<file path="config.mk">
export PLATFORM = ihp-sg13g2
export DESIGN_NAME = aes_round_sequencer
export DESIGN_NICKNAME = d
export VERILOG_FILES = /design/src/rtl/aes_round_sequencer.sv
export SDC_FILE = /design/constraint.sdc
export NUM_CORES = 1
export LEC_CHECK = 0
export ABC_AREA = 1
export BUFFER_PORTS_ARGS = -buffer_cell sg13g2_buf_2
export CORE_AREA = 22 22 85 88
export CTS_CLUSTER_SIZE = 4
export DETAILED_ROUTE_END_ITERATION = 8
export DIE_AREA = 0 0 107 110
export PLACE_DENSITY = 0.66
export SYNTH_ARGS = -nofsm -noshare
export SYNTH_HDL_FRONTEND = slang
export SYNTH_SLANG_ARGS = --single-unit
</file>
<file path="constraint.sdc">
create_clock -name clk -period 1.1 [get_ports clk]
set_input_delay 0.22 -clock clk [delete_from_list [all_inputs] [get_ports clk]]
set_output_delay 0.22 -clock clk [all_outputs]
set_load 0.02 [all_outputs]
</file>
<file path="src/rtl/aes_round_sequencer.sv">
// Control FSM for an iterative AES datapath: key load, initial AddRoundKey, NUM_ROUNDS rounds paced by key latency.
// Latency: block accepted at T -> DONE at T+2+NUM_ROUNDS*(KEY_LAT+1); out_valid holds until out_ready.
module aes_round_sequencer #(
    parameter int NUM_ROUNDS = 10,
    parameter int KEY_LAT    = 1
) (
    input  logic       clk,
    input  logic       rst,
    input  logic       key_load_req,
    output logic       chg_key,
    input  logic       change_key_done,
    input  logic       blk_valid,
    output logic       blk_ready,
    output logic [3:0] cur_round,
    output logic       round_en,
    output logic       first_round,
    output logic       last_round,
    output logic       out_valid,
    input  logic       out_ready,
    output logic       key_valid,
    output logic       busy
);

    typedef enum logic [2:0] {
        S_IDLE,
        S_LOAD_KEY,
        S_INIT,
        S_KEY_WAIT,
        S_ROUND,
        S_DONE
    } state_e;

    localparam logic [3:0] LAST_RND  = 4'(NUM_ROUNDS);
    localparam logic [2:0] WAIT_INIT = 3'(KEY_LAT - 1);

    state_e     state_q;
    logic [3:0] round_q;
    logic [2:0] wait_q;
    logic       key_valid_q;
    logic       kreq_pend_q;

    always_ff @(posedge clk) begin
        if (rst) begin
            state_q     <= S_IDLE;
            round_q     <= 4'd0;
            wait_q      <= 3'd0;
            key_valid_q <= 1'b0;
            kreq_pend_q <= 1'b0;
        end else begin
            // A key request seen mid-block is remembered and served once back in IDLE.
            if (key_load_req && state_q != S_IDLE && state_q != S_LOAD_KEY) begin
                kreq_pend_q <= 1'b1;
            end
            case (state_q)
                S_IDLE: begin
                    round_q <= 4'd0;
                    if (key_load_req || kreq_pend_q) begin
                        state_q     <= S_LOAD_KEY;
                        key_valid_q <= 1'b0;
                        kreq_pend_q <= 1'b0;
                    end else if (blk_valid && key_valid_q) begin
                        state_q <= S_INIT;
                    end
                end
                S_LOAD_KEY: begin
                    if (change_key_done) begin
                        state_q     <= S_IDLE;
                        key_valid_q <= 1'b1;
                    end
                end
                S_INIT: begin
                    state_q <= S_KEY_WAIT;
                    round_q <= 4'd1;
                    wait_q  <= WAIT_INIT;
                end
                S_KEY_WAIT: begin
                    if (wait_q == 3'd0) begin
                        state_q <= S_ROUND;
                    end else begin
                        wait_q <= wait_q - 3'd1;
                    end
                end
                S_ROUND: begin
                    if (round_q == LAST_RND) begin
                        state_q <= S_DONE;
                    end else begin
                        state_q <= S_KEY_WAIT;
                        round_q <= round_q + 4'd1;
                        wait_q  <= WAIT_INIT;
                    end
                end
                S_DONE: begin
                    if (out_ready) begin
                        state_q <= S_IDLE;
                        round_q <= 4'd0;
                    end
                end
                default: state_q <= S_IDLE;
            endcase
        end
    end

    assign chg_key     = (state_q == S_LOAD_KEY);
    assign blk_ready   = (state_q == S_IDLE) && key_valid_q && !key_load_req && !kreq_pend_q;
    assign cur_round   = round_q;
    assign round_en    = (state_q == S_INIT) || (state_q == S_ROUND);
    assign first_round = (state_q == S_INIT);
    assign last_round  = (state_q == S_ROUND) && (round_q == LAST_RND);
    assign out_valid   = (state_q == S_DONE);
    assign key_valid   = key_valid_q;
    assign busy        = (state_q != S_IDLE);

endmodule

</file>
==> results of run 1 <==
-- registers in the layout (all words and copies together) (netlist names) --
register,cells
state_q,3
kreq_pend_q,1
key_valid,1
wait_q,3
cur_round,4
-- power by group through the flow --
stage	Sequential, mW	Combinational, mW	Clock (mW)
2_1_floorplan	0.852	0.639	0
3_3_place_gp	0.862	0.818	0
3_5_place_dp	0.866	0.835	0
4_1_cts	0.823	0.918	0.154
5_1_grt	0.826	1.12	0.167
6_report	0.818	1.01	0.149
-- layer usage --
metal / global-route usage, % / wire [um] / vias to the layer above
Metal3: 6.051 / 1359 / 16
Metal1: - / - / 514
Metal2: 10.46 / 1864 / 421
Metal4: 0 / 106 / 0
Metal5: 0 / 0 / -
-- cells in the mapped netlist (all sizes together) --
| cell | n | share of area [%] |
|---|---|---|
| nand2 | 41 | 20 |
| nor2 | 21 | 10 |
| inv | 19 | 6.9 |
| dfrbpq | 12 | 37 |
| nor3 | 10 | 7.0 |
| a21oi | 9 | 5.1 |
| nand3 | 9 | 5.1 |
| o21ai | 5 | 2.8 |
| nor2b | 3 | 1.7 |
| nand2b | 2 | 1.1 |
| and2 | 1 | 0.56 |
| buf | 1 | 2.8 |
| tiehi | 1 | 0.45 |
-- layout make-up --
type	count	share of cell area, %
tie	12	4.320
timing repair buffer	35	14.94
clock buffer	3	1.350
sequential	12	29.79
inverter	19	5.581
multi-input combinational	101	44.01
-- logic make-up after synthesis --
group | after synthesis | share of synthesized area [%]
AOI/OAI and AO/OA | 14 | 7.910
buffers and inverters | 20 | 9.718
other | 1 | 0.4520
and+or+nand+nor | 87 | 45.31
DFF | 12 | 36.61
-- per-stage QoR --
step                      setup TNS [ns]  total power [mW]  area, um^2  hold slack [ns]  instances
final                                  0             1.975        2016           0.2290        182
after global routing            -0.03932             2.110        2016           0.2198        182
after CTS                              0             1.895        1896           0.2255        172
after detailed placement               0             1.701        1823           0.2858        165
after global placement                 0             1.680        1823           0.2875        165
after floorplan                        0             1.491        1686           0.2692        145
-- placed cells by master, fill, tap and decap left out, types with 4 or more instances in the layout --
cell type  instances
nand2_1           31
buf_2             21
inv_1             16
nor2_1            16
buf_1             15
tiehi             12
nand2_2           10
nand3_1            9
a21oi_1            9
dfrbpq_2           7
nor3_1             6
nor2_2             5
o21ai_1            5
dfrbpq_1           5
nor3_2             4
-- worst max-delay path by stage --
stage / endpoint / slack (ns)
finish: round_en / 0.04
global route: round_en / -0.02
CTS: last_round / 0.005
detailed placement: cur_round[1] / 0.05
global placement: cur_round[1] / 0.06
floorplan: wait_q[1] / 0.05
-- worst register-to-register path, delay by kind of cell (launching register included) --
| kind | cells | stage delay (ns) |
|---|---|---|
| AND/OR/NAND/NOR | 7 | 0.50 |
| flip-flops | 1 | 0.21 |
| buffers and inverters | 2 | 0.17 |
-- timing repair --
item                                    in CTS  in global routing
endpoints found under the setup margin       3                 13
pin swaps                                    1                  5
resized for setup                            4                 12
setup buffers                                4                 10
endpoints found under the hold margin        0                  0
==> summary.txt, run 1 <==
Timing
  – RSZ-0062 raised after global routing: true
  – Relative slew margins: 94.21%
  – FMAX: 946.5 MHz
  – Actual slew at the worst max-slew pin: 0.1453 ns
  – Final setup fails: 0
  – Setup ws final: 0.04347 ns
  – Clock Skew: 0.01073 ns
  – Max Slew Vio Count: 0
  – Pins over their fanout limit: 0
  – Final Hold Viols: 0
  – Final worst-path cycle share: 96.05%
  – Minimum clock period: 1.057 ns

Floorplan
  – Starting Density: 39.74%
  – Row Count: 17
  – Num ports: 18
  – Die Height: 110 um
  – Width of the die: 107 um
  – Tap Cells: 0
  – Die area: 11,770 um^2
  – Core footprint: 4041 um^2

Pwr
  – Maximum vdd drop: 0.007067 V
  – Psw: 785.6 uW
  – Cell Pwr Density: 979.8 nW/um^2
  – Sequential Power Share: 41.4%
  – Static Leak: 129.4 nW
  – Internal: 1.189 mW
  – Sw frac: 39.78%
  – Gate power share: 51.0%
  – Clk network pwr share: 7.6%

Logic synthesis
  – FF+latch count, synth: 12
  – Syn avg cell area: 11.98 um^2
  – Cell Area, Synth: 1606 um^2
  – Seq/Total Area, Yosys: 36.61%
  – Mapped Cells: 134
  – Post-synthesis cell type count: 18
  – Yosys warning count: 1

Worst setup path
  – Crit-path cells: buf_2 > nor2_1 > nand2_2 > nand2_1 > buf_2
  – Critical path fanouts, max: 7
  – Critical R2R Capture: state_q[2]
  – CP startpoint: state_q[0]
  – Delay-heaviest family, CP: simple AND/OR/NAND/NOR gates
  – Startpoint Class: flop
  – CP required: 0.88 ns
  – Setup crit end kind: output pin
  – Worst r2r src: state_q[0]
  – R2R cell count: 9
  – Most used cell, CP: buf_2
  – Flop2flop setup slack: 0.10 ns
  – Critical path data arrival time: 0.84 ns
  – CP Buf/Inv Count: 2
  – Crit path kind: reg2out
  – Slowest cell on the critical path: dfrbpq_2
  – Cell depth of the worst setup path: 5
  – Max incr delay on CP: 0.21 ns

Clock network
  – Num CTS Buffers: 3
  – Clock Tree Buf Depth: 2
  – Worst-path clk slew: 0.08 ns
  – CTS tree: built
  – # clock sinks: 12
  – Skew-Pair Late Insertion Delay: 0.17 ns
  – H-Tree Level Count: 1
  – Clock root cell: buf_2
  – Hold buffer count at CTS: 0

Final layout
  – Area delta synth->final: 25.54%
  – Register area: 600.6 um^2
  – Antenna Diode Count: 0
  – Fin nets: 190
  – FILL cells: 277
  – Final Util: 49.89%
  – Share of cells above drive strength 1: 28.57%
  – Multi-input gate area: 887.2 um^2

Placement
  – RD Place Congestion: 0.4839
  – PortBufs: 17
  – Place WS: 0.05104 ns
  – Detailed placement HPWL: 2579 um

Min path
  – Hold path depth: 2
  – HP Class: in2reg
  – Worst hold endpoint: cur_round[0]
  – HP Start: rst

Global route
  – Initial antenna violation count: 0
  – Vias in the first global route: 935
  – Gr ovfl total: 0
  – Largest net degree at the start of global routing: 9
  – Gr usage total: 4.008%
  – First-pass GRT wire length: 5184 um

Routing
  – Total Wirelength: 3330 um
  – Routed Antenna Nets: 0
  – DRC: 0
  – DR pass1 iterations: 4
  – Via Count: 951
  – Drt via density: 5.225
  – WL per Instance: 18.30 um
  – Initial drt markers: 72

Job
  – Maxcap violations: 0

Run status
  – Status: complete, no violations
Power figures use the tool's default switching activity.
==> run 2: changes to the inputs <==
--- a/config.mk
+++ b/config.mk
@@ -9,6 +9,6 @@
 export BUFFER_PORTS_ARGS = -buffer_cell sg13g2_buf_2
-export CORE_AREA = 22 22 85 88
+export CORE_AREA = 20 20 83 86
 export CTS_CLUSTER_SIZE = 4
 export DETAILED_ROUTE_END_ITERATION = 8
-export DIE_AREA = 0 0 107 110
+export DIE_AREA = 0 0 103 106
 export PLACE_DENSITY = 0.66
--- a/constraint.sdc
+++ b/constraint.sdc
@@ -3,2 +3,2 @@
 set_output_delay 0.22 -clock clk [all_outputs]
-set_load 0.02 [all_outputs]
+set_load 0.05 [all_outputs]
==> run 2 against run 1 <==
Critical endpoint is now out_valid. Sequential power is essentially flat. Die area shrank 7.2%. Via count shrank 2.2%. Critical path type unchanged. Cell count grew 1.6%. Critical path depth shrank 1.
==> summary.txt, run 2 (synthesis results as in run 1) <==
Run status
  – Status: complete, no violations

Timing
  – Clock Skew: 0.006881 ns (-0.003845 ns)
  – Final worst-path cycle share: 95.58% (-0.47 points)
  – WHS: 0.2386 ns (+0.009580 ns)
  – Final Hold Viols: 0 (unchanged)
  – Pins over their fanout limit: 0 (unchanged)
  – Actual slew at the worst max-slew pin: 0.1579 ns (+0.01265 ns)
  – Max Slew Vio Count: 0 (unchanged)
  – Final setup fails: 0 (unchanged)
  – Relative slew margins: 93.70% (-0.50 points)
  – FMAX: 951.2 MHz (+0.49%)
  – Setup ws final: 0.04865 ns (+0.005183 ns)
  – RSZ-0062 raised after global routing: true
  – Minimum clock period: 1.051 ns (-0.005183 ns)

Floorplan
  – Core footprint: 3774 um^2 (-6.6%)
  – Row Count: 16 (-1)
  – Starting Density: 42.55% (+2.8 points)
  – Tap Cells: 0 (unchanged)
  – Die area: 10,920 um^2 (-7.2%)
  – Num ports: 18 (unchanged)
  – Width of the die: 103 um (-3.7%)
  – Die Height: 106 um (-3.6%)

Routing
  – Drt via density: 5.027 (-3.8%)
  – Total Wirelength: 3296 um (-1.0%)
  – WL per Instance: 17.82 um (-2.6%)
  – DRC: 0 (unchanged)
  – Initial drt markers: 141 (+96%)
  – DR pass1 iterations: 4 (unchanged)
  – Routed Antenna Nets: 0 (unchanged)
  – Via Count: 930 (-2.2%)

Clock network
  – # clock sinks: 12 (unchanged)
  – H-Tree Level Count: 1 (unchanged)
  – Clock Tree Buf Depth: 2 (unchanged)
  – Hold buffer count at CTS: 0 (unchanged)
  – Num CTS Buffers: 3 (unchanged)
  – CTS tree: built
  – Worst-path clk slew: 0.07 ns (about the same)
  – Skew-Pair Late Insertion Delay: 0.17 ns (about the same)
  – Clock root cell: buf_2

Pwr
  – Sw frac: 40.69% (+0.92 points)
  – Cell Pwr Density: 1030 nW/um^2 (+5.1%)
  – Sequential Power Share: 37.2% (-4.2 points)
  – Internal: 1.308 mW (+10%)
  – Clk network pwr share: 7.0% (-0.6 points)
  – Psw: 897.3 uW (+14%)
  – Gate power share: 55.8% (+4.8 points)
  – Maximum vdd drop: 0.009330 V (+32%)
  – Static Leak: 109.6 nW (-15%)

Global route
  – Initial antenna violation count: 0 (unchanged)
  – Gr usage total: 4.219% (+0.21 points)
  – First-pass GRT wire length: 5032 um (-2.9%)
  – Vias in the first global route: 863 (-7.7%)
  – Gr ovfl total: 0 (unchanged)
  – Largest net degree at the start of global routing: 9 (unchanged)

Final layout
  – Commonest non-fill, non-tap cell in the layout: nand2_1
  – Fin nets: 192 (+1.1%)
  – Antenna Diode Count: 0 (unchanged)
  – Most frequent cells in the layout: nand2_1, buf_1, inv_1, nor2_1, buf_2
  – Final instance count without filler cells: 185 (+1.6%)
  – Max reg flops: 4 (unchanged)
  – FILL cells: 238 (-14%)
  – Share of cells above drive strength 1: 29.19% (+0.62 points)
  – Area delta synth->final: 33.33%

Placement
  – RD Place Congestion: 0.4713 (-2.6%)
  – PortBufs: 17 (unchanged)
  – Cell count after placement: 168 (+1.8%)
  – Place WS: 0.08385 ns (+0.03281 ns)
  – Detailed placement HPWL: 2445 um (-5.2%)

Worst setup path
  – Setup crit end kind: output pin
  – Critical path fanouts, max: 3 (-4)
  – CP required: 0.88 ns (about the same)
  – Startpoint Class: flop
  – Crit path kind: reg2out
  – Critical path data arrival time: 0.83 ns (about the same)

Job
  – Maxcap violations: 0 (unchanged)

Min path
  – HP Class: in2reg
run 2: cell type report:
type	instances	area (um^2)	area share [%]
inverters	19	112.5	5.254
multi-input cells	101	894.5	41.78
tie cells	12	87.09	4.068
flip-flops and latches	12	598.8	27.97
repair buffers	37	413.7	19.32
clock buffers	4	34.47	1.610
run 2: stage by stage:
| stage | power [mW] | utilization, % | setup TNS [ns] | area, um^2 |
|---|---|---|---|---|
| after detailed placement | 1.822 | 49.47 | 0 | 1867 |
| after global placement | 1.815 | 49.47 | 0 | 1867 |
| after global routing | 2.347 | 56.73 | -0.1116 | 2141 |
| after CTS | 2.037 | 52.21 | -0.02231 | 1970 |
| after floorplan | 1.620 | - | 0 | 1704 |
| final | 2.205 | 56.73 | 0 | 2141 |
run 2: power by group through the flow:
stage	logic [mW]	registers, mW	clock network [mW]
finish	1.23	0.820	0.155
global route	1.34	0.829	0.179
CTS	1.05	0.821	0.168
detailed placement	0.966	0.856	0
global placement	0.964	0.851	0
floorplan	0.743	0.877	0
run 2: per-layer routing:
layer | wire length, um | vias up | track usage [%]
Metal5 | 0 | - | 0
Metal3 | 1339 | 12 | 5.991
Metal2 | 1861 | 400 | 11.59
Metal1 | - | 518 | -
Metal4 | 96 | 0 | 0.1839
run 2: path summary, 6_finish.rpt:
check / start / endpoint / slack, ns / cells after the start
worst max-delay path: state_q[2] / out_valid / 0.05 / 4
worst min-delay path: rst / cur_round[2] / 0.24 / 2
worst max register to register: state_q[2] / state_q[2] / 0.10 / 9
worst min register to register: kreq_pend_q / kreq_pend_q / 0.33 / 2
run 2: what timing repair did:
action                                  CTS  global route
pin swaps                                 1             3
setup buffers                             3            10
endpoints found under the setup margin    4            11
gates resized for setup                   9            18
run 2: worst max-delay path: stages (launching register included):
cell	delay (ns)
dfrbpq_2	0.23
buf_1	0.11
nand2_1	0.10
nor2_2	0.10
buf_8	0.11
==> run 3: changes to the inputs <==
- clock period: 1.1 -> 1 ns (I/O delays scaled with it)
==> run 3 against run 2 <==
The flow now finishes with violations (negative setup slack). Critical path depth up 1. Total power up 32%. Worst setup slack worse by 0.096 ns.
==> summary.txt, run 3 (synthesis results as in run 1) <==
Run status
  – Status: complete, but fails checks
  – Failing checks: negative setup slack

Pwr
  – Psw: 1.185 mW (+32%)
  – Clk network pwr share: 6.4% (-0.6 points)
  – Sw frac: 40.61% (-0.085 points)
  – Sequential Power Share: 31.1% (-6.1 points)
  – Maximum vdd drop: 0.007588 V (-19%)
  – Internal: 1.733 mW (+33%)
  – Gate power share: 62.5% (+6.7 points)
  – Cell Pwr Density: 1184 nW/um^2 (+15%)
  – Static Leak: 100.8 nW (-8.0%)

Timing
  – Setup ws final: -0.04781 ns (-0.09646 ns)
  – Minimum clock period: 1.048 ns
  – FMAX: 954.4 MHz
  – Final Hold Viols: 0 (unchanged)
  – Final worst-path cycle share: 104.8%
  – Max Slew Vio Count: 0 (unchanged)
  – Final setup fails: 15 (+15)
  – Actual slew at the worst max-slew pin: 0.1415 ns (-0.01640 ns)
  – Setup TNS: -0.3152 ns (-0.3152 ns)
  – WHS: 0.2030 ns (-0.03567 ns)
  – Relative slew margins: 94.36% (+0.65 points)
  – RSZ-0062 raised after global routing: true
  – Clock Skew: 0.002476 ns (-0.004405 ns)
  – Pins over their fanout limit: 0 (unchanged)

Routing
  – Via Count: 1,053 (+13%)
  – DR pass1 iterations: 4 (unchanged)
  – Drt via density: 5.239 (+4.2%)
  – WL per Instance: 19.83 um (+11%)
  – DRC: 0 (unchanged)
  – Initial drt markers: 83 (-41%)
  – Total Wirelength: 3986 um (+21%)
  – Routed Antenna Nets: 0 (unchanged)

Worst setup path
  – Critical R2R Capture: cur_round[2]
  – Crit path kind: reg2out
  – Critical path fanouts, max: 4 (+1)
  – Flop2flop setup slack: -0.04 ns (-0.14 ns)
  – CP startpoint: state_q[1]
  – Setup crit end kind: output pin
  – Critical path data arrival time: 0.85 ns (+0.02 ns)
  – CP required: 0.80 ns (-0.08 ns)
  – R2R cell count: 8 (-1)
  – Worst r2r src: state_q[1]
  – Startpoint Class: flop

Global route
  – Initial antenna violation count: 0 (unchanged)
  – First-pass GRT wire length: 5767 um (+15%)
  – Vias in the first global route: 1,002 (+16%)
  – Gr ovfl total: 0 (unchanged)
  – Gr usage total: 4.788% (+0.57 points)
  – Largest net degree at the start of global routing: 9 (unchanged)

Clock network
  – Clock Tree Buf Depth: 2 (unchanged)
  – Clock root cell: buf_2
  – Num CTS Buffers: 3 (unchanged)
  – CTS tree: built
  – Hold buffer count at CTS: 0 (unchanged)
  – # clock sinks: 12 (unchanged)
  – Worst-path clk slew: 0.08 ns (about the same)
  – H-Tree Level Count: 1 (unchanged)
  – Skew-Pair Late Insertion Delay: 0.18 ns (about the same)

Floorplan
  – Starting Density: 42.55% (unchanged)
  – Num ports: 18 (unchanged)
  – Width of the die: 103 um (unchanged)
  – Die area: 10,920 um^2 (unchanged)
  – Die Height: 106 um (unchanged)
  – Tap Cells: 0 (unchanged)
  – Row Count: 16 (unchanged)
  – Core footprint: 3774 um^2 (unchanged)

Min path
  – Worst hold endpoint: key_valid
  – HP Class: in2reg
  – HP Start: change_key_done
  – Hold path depth: 3 (+1)

Placement
  – Placed Instance Area: 1891 um^2 (+1.3%)
  – Place WS: 0.02082 ns (-0.06303 ns)
  – PortBufs: 17 (unchanged)
  – Detailed placement HPWL: 2499 um (+2.2%)
  – RD Place Congestion: 0.4713 (unchanged)

Final layout
  – Share of cells above drive strength 1: 45.27% (+16 points)
  – Final Util: 65.29% (+8.6 points)
  – Fin nets: 208 (+8.3%)
  – FILL cells: 196 (-18%)
  – Antenna Diode Count: 0 (unchanged)
  – Design area: 2464 um^2 (+15%)
  – Most frequent cells in the layout: buf_1, nand2_2, buf_2, nand2_1, inv_1
  – Max reg flops: 4 (unchanged)
  – Area delta synth->final: 53.45%
  – Commonest non-fill, non-tap cell in the layout: buf_1

Job
  – Maxcap violations: 0 (unchanged)
==> run 3: cell count changes in the layout (fill, tap and decap cells not counted), moves of 2 or more <==
cell and delta:
nand2_1 -11, nand2_2 +11, buf_1 +6, nor2_1 -6
nor2_2 +6, a21oi_1 -5, a21oi_2 +5, buf_2 +5
buf_8 +5, inv_1 -2
==> run 3: layout make-up <==
type / instances / area (um^2) / area share, %
Inverter: 19 / 127.0 / 5.155
Tie cell: 12 / 87.09 / 3.535
Timing Repair Buffer: 53 / 620.5 / 25.18
Clock buffer: 4 / 34.47 / 1.399
Multi-Input combinational cell: 101 / 994.3 / 40.35
Sequential cell: 12 / 600.6 / 24.37
==> run 3: layer usage <==
| metal | wire (um) | track usage, % | up-vias |
|---|---|---|---|
| Metal1 | - | - | 552 |
| Metal2 | 2258 | 13.01 | 463 |
| Metal3 | 1505 | 7.044 | 38 |
| Metal4 | 222 | 0 | 0 |
| Metal5 | 0 | 0 | - |
==> run 3: repair_timing <==
item | in CTS | in global routing
endpoints found under the setup margin | 6 | 17
setup buffers | 21 | 10
resized for setup | 17 | 40
gates cloned | 0 | 0
pin swaps | 5 | 18
==> run 3: critical path, stage by stage (launching register included) <==
cell      delay, ns
dfrbpq_2       0.22
nor2_2         0.08
nand2_2        0.09
buf_1          0.09
buf_8          0.08
buf_4          0.10
==> run 3: through the flow <==
stage	instances	total power, mW
floorplan	145	1.834
global placement	167	2.050
detailed placement	167	2.070
CTS	192	2.533
global route	201	3.098
finish	201	2.918
==> run 3: worst max-delay path by stage <==
stage / endpoint / slack (ns) / cells after the start
after floorplan: state_q[2] / -0.05 / 8
after global placement: blk_ready / 0.07 / 7
after detailed placement: blk_ready / 0.02 / 7
after CTS: blk_ready / -0.04 / 6
after global routing: blk_ready / -0.12 / 6
final: busy / -0.05 / 5
==> run 3: power by group through the flow <==
stage          Sequential [mW]  Combinational [mW]  Clock [mW]
6_report                 0.906                1.82       0.187
5_1_grt                  0.916                1.97       0.211
4_1_cts                  0.898                1.44       0.197
3_5_place_dp             0.977                1.09           0
3_3_place_gp             0.971                1.08           0
2_1_floorplan            0.979               0.855           0
